`src/rtl/fetch_prefetch_queue_if.sv`:
```
// Fetch/prefetch-queue bus: fetch control, memory port and consumer handshake.
// The slave modport is the queue itself; the master drives control and memory data.
interface fetch_prefetch_queue_if #(
    parameter int unsigned AW    = 16,
    parameter int unsigned DW    = 16,
    parameter int unsigned DEPTH = 4
);
    localparam int unsigned CW = $clog2(DEPTH) + 1;

    logic          enable_fetch;
    logic          br_taken;
    logic [AW-1:0] taddr;
    logic [DW-1:0] instr_dout;
    logic          out_ready;
    logic [AW-1:0] pc;
    logic [AW-1:0] npc;
    logic          instrmem_rd;
    logic          out_valid;
    logic [DW-1:0] out_instr;
    logic [AW-1:0] out_pc;
    logic [AW-1:0] out_npc;
    logic [CW-1:0] count;

    modport master (
        output enable_fetch, br_taken, taddr, instr_dout, out_ready,
        input  pc, npc, instrmem_rd, out_valid, out_instr, out_pc, out_npc, count
    );

    modport slave (
        input  enable_fetch, br_taken, taddr, instr_dout, out_ready,
        output pc, npc, instrmem_rd, out_valid, out_instr, out_pc, out_npc, count
    );
endinterface

```
`src/rtl/fetch_prefetch_queue.sv`:
```
// Instruction fetch unit with a DEPTH-entry prefetch queue and branch flush.
// Define FETCH_BYPASS_EN to forward memory data straight to the output when the queue is empty.
module fetch_prefetch_queue #(
    parameter int unsigned  AW       = 16,
    parameter int unsigned  DW       = 16,
    parameter int unsigned  DEPTH    = 4,
    parameter bit [AW-1:0]  RESET_PC = AW'('h3000)
) (
    input  logic                  clock,
    input  logic                  reset,
    fetch_prefetch_queue_if.slave bus
);
    localparam int unsigned PW = $clog2(DEPTH);
    localparam int unsigned CW = PW + 1;

    typedef struct packed {
        logic [AW-1:0] pc;
        logic [DW-1:0] instr;
    } entry_t;

    logic [AW-1:0] pc_q;
    logic [AW-1:0] tag_q;
    logic          inflight_q;
    logic [PW-1:0] wr_ptr_q;
    logic [PW-1:0] rd_ptr_q;
    logic [CW-1:0] count_q;
    entry_t        mem_q [DEPTH];

    logic          issue;
    logic          push;
    logic          pop;
    logic          q_valid;
    logic [AW-1:0] out_pc_c;
    entry_t        head;
`ifdef FETCH_BYPASS_EN
    logic          bypass;
`endif

    // Issue/push/pop decisions; a flush suppresses all three.
    always_comb begin
        q_valid = (count_q != '0);
        head    = mem_q[rd_ptr_q];
        issue   = reset & bus.enable_fetch & ~bus.br_taken &
                  (((CW+1)'(count_q) + (CW+1)'(inflight_q)) < (CW+1)'(DEPTH));
        pop     = q_valid & bus.out_ready & ~bus.br_taken;
`ifdef FETCH_BYPASS_EN
        bypass  = ~q_valid & inflight_q & ~bus.br_taken;
        push    = inflight_q & ~bus.br_taken & ~(bypass & bus.out_ready);
`else
        push    = inflight_q & ~bus.br_taken;
`endif
    end

    // Output drive; only the bypass build has a path from instr_dout to the head.
    always_comb begin
        bus.pc          = pc_q;
        bus.npc         = pc_q + AW'(1);
        bus.instrmem_rd = issue;
        bus.count       = count_q;
`ifdef FETCH_BYPASS_EN
        bus.out_valid   = q_valid | bypass;
        bus.out_instr   = bypass ? bus.instr_dout : head.instr;
        out_pc_c        = bypass ? tag_q : head.pc;
`else
        bus.out_valid   = q_valid;
        bus.out_instr   = head.instr;
        out_pc_c        = head.pc;
`endif
        bus.out_pc      = out_pc_c;
        bus.out_npc     = out_pc_c + AW'(1);
    end

    // Fetch state and queue bookkeeping.
    always_ff @(posedge clock or negedge reset) begin
        if (!reset) begin
            pc_q       <= RESET_PC;
            tag_q      <= RESET_PC;
            inflight_q <= 1'b0;
            wr_ptr_q   <= '0;
            rd_ptr_q   <= '0;
            count_q    <= '0;
        end else if (bus.br_taken) begin
            pc_q       <= bus.taddr;
            inflight_q <= 1'b0;
            wr_ptr_q   <= '0;
            rd_ptr_q   <= '0;
            count_q    <= '0;
        end else begin
            if (issue) begin
                pc_q  <= pc_q + AW'(1);
                tag_q <= pc_q;
            end
            inflight_q <= issue;
            if (push) wr_ptr_q <= wr_ptr_q + PW'(1);
            if (pop)  rd_ptr_q <= rd_ptr_q + PW'(1);
            count_q <= count_q + CW'(push) - CW'(pop);
        end
    end

    // Queue storage carries no reset; contents are qualified by count.
    always_ff @(posedge clock) begin
        if (push) mem_q[wr_ptr_q] <= '{pc: tag_q, instr: bus.instr_dout};
    end

    a_no_overflow: assert property (@(posedge clock) disable iff (!reset)
        !(push && !pop && count_q == CW'(DEPTH)));

endmodule

```
`src/flat_wrapper.sv`:
```
// flat-port wrapper written by rule: the top's interface ports become plain ports
module fetch_prefetch_queue_flat 
#(
    parameter int unsigned  AW       = 16,
    parameter int unsigned  DW       = 16,
    parameter int unsigned  DEPTH    = 4,
    parameter bit [AW-1:0]  RESET_PC = AW'('h3000)
)
  (clock, reset, bus_enable_fetch, bus_br_taken, bus_taddr, bus_instr_dout, bus_out_ready, bus_pc, bus_npc, bus_instrmem_rd, bus_out_valid, bus_out_instr, bus_out_pc, bus_out_npc, bus_count);
  fetch_prefetch_queue_if #(.AW(AW), .DW(DW), .DEPTH(DEPTH)) bus_i ();
  input  logic clock;
  input  logic reset;
  input wire logic [$bits(bus_i.enable_fetch)-1:0] bus_enable_fetch;
  input wire logic [$bits(bus_i.br_taken)-1:0] bus_br_taken;
  input wire logic [$bits(bus_i.taddr)-1:0] bus_taddr;
  input wire logic [$bits(bus_i.instr_dout)-1:0] bus_instr_dout;
  input wire logic [$bits(bus_i.out_ready)-1:0] bus_out_ready;
  output wire logic [$bits(bus_i.pc)-1:0] bus_pc;
  output wire logic [$bits(bus_i.npc)-1:0] bus_npc;
  output wire logic [$bits(bus_i.instrmem_rd)-1:0] bus_instrmem_rd;
  output wire logic [$bits(bus_i.out_valid)-1:0] bus_out_valid;
  output wire logic [$bits(bus_i.out_instr)-1:0] bus_out_instr;
  output wire logic [$bits(bus_i.out_pc)-1:0] bus_out_pc;
  output wire logic [$bits(bus_i.out_npc)-1:0] bus_out_npc;
  output wire logic [$bits(bus_i.count)-1:0] bus_count;
  assign bus_i.enable_fetch = bus_enable_fetch;
  assign bus_i.br_taken = bus_br_taken;
  assign bus_i.taddr = bus_taddr;
  assign bus_i.instr_dout = bus_instr_dout;
  assign bus_i.out_ready = bus_out_ready;
  assign bus_pc = bus_i.pc;
  assign bus_npc = bus_i.npc;
  assign bus_instrmem_rd = bus_i.instrmem_rd;
  assign bus_out_valid = bus_i.out_valid;
  assign bus_out_instr = bus_i.out_instr;
  assign bus_out_pc = bus_i.out_pc;
  assign bus_out_npc = bus_i.out_npc;
  assign bus_count = bus_i.count;
  fetch_prefetch_queue #(.AW(AW), .DW(DW), .DEPTH(DEPTH), .RESET_PC(RESET_PC)) u_core (.clock(clock), .reset(reset), .bus(bus_i));
endmodule
```
`config.mk`:
```
export PLATFORM = ihp-sg13g2
export DESIGN_NAME = fetch_prefetch_queue_flat
export DESIGN_NICKNAME = d
export VERILOG_FILES = /design/src/rtl/fetch_prefetch_queue_if.sv /design/src/rtl/fetch_prefetch_queue.sv /design/src/flat_wrapper.sv
export SDC_FILE = /design/constraint.sdc
export NUM_CORES = 1
export LEC_CHECK = 0
export ABC_AREA = 1
export BUFFER_PORTS_ARGS = -buffer_cell sg13g2_buf_2
export CAP_MARGIN = 20
export CORE_ASPECT_RATIO = 1.75
export CORE_MARGIN = 25
export CORE_UTILIZATION = 45
export DETAILED_ROUTE_END_ITERATION = 10
export GPL_ROUTABILITY_DRIVEN = 0
export PLACE_DENSITY = 0.68
export SYNTH_ARGS = -nofsm -noshare
export SYNTH_HDL_FRONTEND = slang
export SYNTH_SLANG_ARGS = --single-unit
```
`constraint.sdc`:
```
create_clock -name clock -period 2.2 [get_ports clock]
set_input_delay 0.22 -clock clock [delete_from_list [all_inputs] [get_ports clock]]
set_output_delay 0.22 -clock clock [all_outputs]
set_load 0.005 [all_outputs]
```
==> reports/results.ini, run 1 <==
[run_status]
status = complete, but fails checks
violations = fanout limit, setup timing

[worst_setup_path]
crit_required_ns = 1.98
r2r-end = u_core.bus.pc[3]
rrSetupSlack_ns = 0.52
crit_type = flop to output pin
r2r-start = u_core.bus.pc[2]
setup.worst_path.end_class = output pin
critPathLaunchType = flop
cp.arrival_ns = 2.07
path_max_fanout = 7
rr_worst_depth = 18

[floorplan]
taps = 0
fp.dieH_um = 288
start_util_pct = 45.8
ioPinCount = 122
die_x_um = 186
die-area_um2 = 53500
rows = 62
core_area_um2 = 31700

[worst_hold_path]
hp-class = input port to flop
holdCritStartpoint = bus_taddr[0]
hold_depth = 2
hold_end = u_core.bus.pc[0]

[layout]
mostFrequentLayoutCell = nand2_1
fin_cells = 1344
final_cell_mix = nand2_1 (232), dfrbpq_1 (163), o21ai_1 (161)
drive_above_1_share_pct = 18.6
synthToLayoutAreaGrowth_pct = 32.3
fin_nets = 1375
antenna_cells = 0
finalInstanceArea_um2 = 19200

[global_routing]
antenna_found_initial = 0
grt_first_pass_wirelength_um = 46800
grt_overflow = 0
grt_usage_pct = 7.71
grt_pass1_vias = 7301
grt_max_degree = 17

[power]
power_density_nw_per_um2 = 556
ir_drop_v = 0.0107
p_leak_uw = 0.897
finalPower_uw = 10700

[run]
drv_cap = 0

[detailed_routing]
wl_per_cell_um = 22.7
dr.pass1.iters = 4
drtAntennaViolNets = 0
drt_wl_total_um = 30500
num_vias = 7398
viasPerCell = 5.50
drc_errors = 0
drtIter0Drc = 426

[place]
dpl_worst_slack_ns = 0.0571
dpl_cell_area_um2 = 16900
io_buffers = 121
hpwl_um = 22800
place_inst = 1220

[cts]
cts_buffer_depth = 3
cts_hold_repair.buffers = 0
clk_pin_slew_worst_paths_ns = 0.03
cts_tree = done
cts_sinks = 168
clock_latency_ns = 0.37
cts_root_buf = buf_8
cts_made_buffers = 49
htree_num_levels = 5

[timing]
grt_setup_unrepaired = true
finalCritPeriodShare_pct = 104
tns_ns = -0.228
report.final.setup_viol = 4
setup_slack_ns = -0.0881
drv_fanout = 1
worst_pin_slew_ns = 0.360
max_freq_ghz = 0.437
period_needed_ns = 2.29
final_max_slew_viol_count = 0
slew_headroom_pct = 85.6
skew_ns = 0.00722
hold_viol = 0

[logic_synthesis]
yosys_warnings = 1
yosys_register_bits = 168
ys_seq_area_share_pct = 56.7
syn_avg_cell_area_um2 = 15.6
synth_area_um2 = 14500
ys_types = 25
synthCells = 932

==> cells by family after synthesis <==
kind of cell,share of synthesized area [%]
xor+xnor,2.00
simple gates,18.4
flops,56.7
compound gates,16.6
other cells,0.0500
buf+inv,6.32
==> synthesized netlist by cell type <==
cell	count	share of area (%)
nand3_1	32	2.0
xor2_1	3	0.30
and2_1	2	0.12
inv_2	2	0.10
buf_1	54	2.7
xnor2_1	17	1.7
buf_4	3	0.30
nand2_1	249	12
nand4_1	5	0.37
nor2b_1	7	0.44
nor2_1	29	1.4
o21ai_1	161	10
buf_2	3	0.19
a22oi_1	30	2.2
a21oi_1	62	3.9
nand2b_1	1	0.062
nand2b_2	1	0.10
dfrbpq_1	168	57
a21o_1	5	0.44
nor3_1	7	0.44
nor2_2	1	0.075
tiehi	1	0.050
inv_1	81	3.0
and3_1	1	0.087
nor3_2	7	0.79
==> critical path, cell delays in order, from the launching register on <==
cell,delay (ns)
dfrbpq_2,0.21
buf_8,0.09
buf_16,0.07
nand2_1,0.04
nand3_1,0.06
nand2_2,0.09
inv_2,0.06
nand4_1,0.13
buf_2,0.12
nor3_2,0.13
nand4_1,0.14
buf_2,0.13
nor3_2,0.10
nand4_1,0.12
nand2_1,0.07
nand2_2,0.05
buf_2,0.08
==> routing by layer <==
layer	vias to the layer above	part of all wire, %	global-route usage [%]	wire length [um]
Metal3	187	40	11.3	12300
Metal5	-	0	0	0
Metal4	0	5.3	0.481	1610
Metal2	3316	54	20.0	16600
Metal1	3895	-	-	-
==> worst max path at each step <==
stage | slack (ns) | from | depth (start not counted) | to
2_1_floorplan | 0.51 | u_core.rd_ptr_q[0] | 13 | bus_out_npc[15]
3_5_place_dp | 0.06 | u_core.rd_ptr_q[1] | 13 | bus_out_npc[14]
4_1_cts | -0.09 | u_core.rd_ptr_q[0] | 14 | bus_out_npc[14]
5_1_grt | -0.24 | u_core.rd_ptr_q[0] | 16 | bus_out_npc[15]
6_report | -0.09 | u_core.rd_ptr_q[0] | 16 | bus_out_npc[15]
3_3_place_gp | 0.14 | u_core.rd_ptr_q[1] | 13 | bus_out_npc[14]
==> area by class of cell <==
cell class	instances	area, um2
multi-input combinational	620	5490
clock buffer	49	1500
tie	128	929
fill	1700	12500
sequential	168	8240
clock inverter	8	43.5
timing repair buffer	288	2540
inverter	83	472
==> through the flow <==
step                hold slack [ns]  utilization, %
finish                       0.0489            60.6
global route                 0.0177            60.6
CTS                          0.0267            60.2
detailed placement            0.281            53.2
global placement              0.278            53.2
floorplan                     0.268               -
==> where the power goes <==
part           internal, uW  total, uW  switching [uW]
sequential             4960       5180             226
combinational          1020       2350            1330
clock                  2170       3160             993
==> state kept, by name (all words and copies together), names as in the netlist <==
register           cells
u_core.mem_q         128
u_core.inflight_q      1
u_core.bus.count       3
u_core.wr_ptr_q        2
u_core.tag_q          16
u_core.bus.pc         16
u_core.rd_ptr_q        2
==> what timing repair did <==
item | 4_1_cts | 5_1_grt
pin swaps | 22 | 25
resized for setup | 48 | 20
setup buffers | 65 | 21
endpoints found under the setup margin | 11 | 20
No activity file was read; power rests on OpenSTA's default activity.
==> run 2: changes to the inputs <==
TNS_END_PERCENT = 30   (was not set)
==> run 2 against run 1 <==
  * The run still ends with fanout limit, setup timing unresolved
  * Core utilization down 0.55 points
  * Clock skew about the same
  * Worst hold slack worse by 0.0011 ns
  * Register-to-register slack better by 0.02 ns
  * Combinational power down 2%
  * Global-route usage down 0.074 points
  * Via count down 2.0%
  * Sequential share of layout area up 0.40 points
  * First-iteration DRC count down 4.9%
  * Critical path type unchanged
  * Highest routed layer unchanged
==> reports/results.ini, run 2 (synthesis results as in run 1) <==
[run_status]
status = complete, but fails checks
violations = fanout limit, setup timing

[power]
clockPowerShare_pct = 29.6  ; about the same
p_sw_uw = 2530  ; -0.91%
finalPower_uw = 10700  ; -0.35%
ir_drop_v = 0.0107  ; about the same
p_int_uw = 8130  ; -0.18%
seq_power_share_pct = 48.7  ; +0.2 points
power_density_nw_per_um2 = 559  ; +0.57%
p_sw_share_pct = 23.7  ; -0.13 points
p_leak_uw = 0.907  ; +1.1%
combPwrFrac_pct = 21.7  ; -0.3 points

[detailed_routing]
drt_wl_total_um = 29900  ; -1.9%
dr.pass1.iters = 5  ; +1
num_vias = 7247  ; -2.0%
viasPerCell = 5.49  ; -0.34%
wl_metal2_um = 16200  ; -2.4%
drtIter0Drc = 405  ; -4.9%
metal4WireLength_um = 1550  ; -3.7%
drc_errors = 0  ; unchanged
wl_per_cell_um = 22.7  ; -0.19%
drtAntennaViolNets = 0  ; unchanged
wl_metal3_um = 12200  ; -1.0%

[cts]
cts_made_buffers = 49  ; unchanged
cts_root_buf = buf_8
cts_hold_repair.buffers = 0  ; unchanged
cts_sinks = 168  ; unchanged
clk_pin_slew_worst_paths_ns = 0.03  ; about the same
clock_latency_ns = 0.37  ; about the same
cts_tree = done
htree_num_levels = 5  ; unchanged
cts_buffer_depth = 3  ; unchanged

[worst_setup_path]
rrSetupSlack_ns = 0.54  ; +0.02 ns
cp.arrival_ns = 2.06  ; about the same
critPathLaunchType = flop
rr_worst_depth = 10  ; -8
critPathLaunch = u_core.rd_ptr_q[0]
crit_type = flop to output pin
r2r-start = u_core.bus.pc[1]
path_max_fanout = 7  ; unchanged
r2r-end = u_core.bus.pc[15]
crit_required_ns = 1.98  ; about the same
crit_path_end = bus_out_npc[13]
setup.worst_path.end_class = output pin

[floorplan]
fp.dieH_um = 288  ; unchanged
start_util_pct = 45.8  ; unchanged
core_area_um2 = 31700  ; unchanged
ioPinCount = 122  ; unchanged
rows = 62  ; unchanged
die_x_um = 186  ; unchanged
die-area_um2 = 53500  ; unchanged
taps = 0  ; unchanged

[layout]
fin_cells = 1321  ; -1.7%
synthToLayoutAreaGrowth_pct = 31.1
drive_above_1_share_pct = 18.7  ; +0.097 points
mostFrequentLayoutCell = nand2_1
final_cell_mix = nand2_1 (232), dfrbpq_1 (163), o21ai_1 (161)
regMostFlops = u_core.mem_q
antenna_cells = 0  ; unchanged
fin_nets = 1352  ; -1.7%
largest_register_ffs = 128  ; unchanged
finish.utilization_pct = 60.0  ; -0.55 points
fillers = 1703  ; +0.18%

[global_routing]
grt_overflow = 0  ; unchanged
antenna_found_initial = 0  ; unchanged
grt_max_degree = 17  ; unchanged
grt_first_pass_wirelength_um = 46300  ; -0.97%
grt_usage_pct = 7.63  ; -0.074 points
grt_pass1_vias = 7216  ; -1.2%

[timing]
whs_ns = 0.0479  ; -0.00108 ns
worst_pin_slew_ns = 0.361  ; +0.000768 ns
drv_fanout = 1  ; unchanged
final_max_slew_viol_count = 0  ; unchanged
setup_slack_ns = -0.0797  ; +0.00838 ns
hold_viol = 0  ; unchanged
max_freq_ghz = 0.439  ; +0.37%
skew_ns = 0.00726  ; +0.0000382 ns
slew_headroom_pct = 85.6  ; about the same
report.final.setup_viol = 4  ; unchanged
finalCritPeriodShare_pct = 104  ; -0.38 points
period_needed_ns = 2.28  ; -0.00838 ns
grt_setup_unrepaired = true

[worst_hold_path]
holdCritStartpoint = bus_taddr[0]
hp-class = input port to flop

[place]
place_inst = 1220  ; unchanged
hpwl_um = 22800  ; unchanged
dpl_worst_slack_ns = 0.0571  ; unchanged
io_buffers = 121  ; unchanged

[run]
drv_cap = 0  ; unchanged

## run 2: cell count changes in the layout (fill, tap and decap cells not counted), sizes merged
cell	previous run	this run
buf	337	314
## run 2: repair_timing
item / in CTS / in global routing
pin swaps: 19 / 21
setup buffers: 47 / 11
endpoints found under the setup margin: 11 / 19
gates resized for setup: 45 / 20
gates cloned: 0 / 0
## run 2: layout make-up
class | count | area, um2 | share of cell area (%)
flip-flops and latches | 168 | 8240 | 43.3
inverters | 83 | 468 | 2.46
tie cells | 128 | 929 | 4.88
clock inverters | 8 | 43.5 | 0.229
multi-input cells | 620 | 5490 | 28.8
clock buffers | 49 | 1500 | 7.90
repair buffers | 265 | 2370 | 12.5
## run 2: per-layer routing
metal	part of all wire [%]	up-vias	GRT usage (%)
Metal5	0	-	0
Metal4	5.2	0	0.565
Metal3	41	164	11.2
Metal2	54	3234	19.7
Metal1	-	3849	-
## run 2: power groups by stage
stage	clock network (uW)	logic, uW	registers [uW]
floorplan	0	1110	5150
global placement	0	2040	5210
detailed placement	0	2070	5220
CTS	3190	2280	5190
global route	3330	2600	5240
finish	3160	2310	5190
## run 2: how the worst min path moves through the flow
stage	to	cells past startpoint
finish	u_core.bus.pc[0]	2
global route	u_core.bus.pc[0]	2
CTS	u_core.bus.pc[0]	2
detailed placement	u_core.mem_q[0][9]	2
global placement	u_core.mem_q[0][13]	2
floorplan	u_core.mem_q[2][21]	2
## run 2: through the flow
step | area (um2) | TNS [ns]
after floorplan | 15400 | 0
final | 19000 | -0.231
after detailed placement | 16900 | 0
after global placement | 16900 | 0
after CTS | 19000 | -0.381
after global routing | 19000 | -1.50
## run 2: critical path: stages, from the launching register on
cell,delay (ns)
dfrbpq_2,0.21
buf_8,0.09
buf_16,0.07
nand2_2,0.04
nand3_1,0.05
nand2_2,0.08
inv_2,0.05
nand4_1,0.13
buf_2,0.11
nor3_2,0.13
nand4_1,0.15
buf_2,0.13
nor3_2,0.11
buf_1,0.10
a21oi_1,0.07
nor2_2,0.07
buf_2,0.09
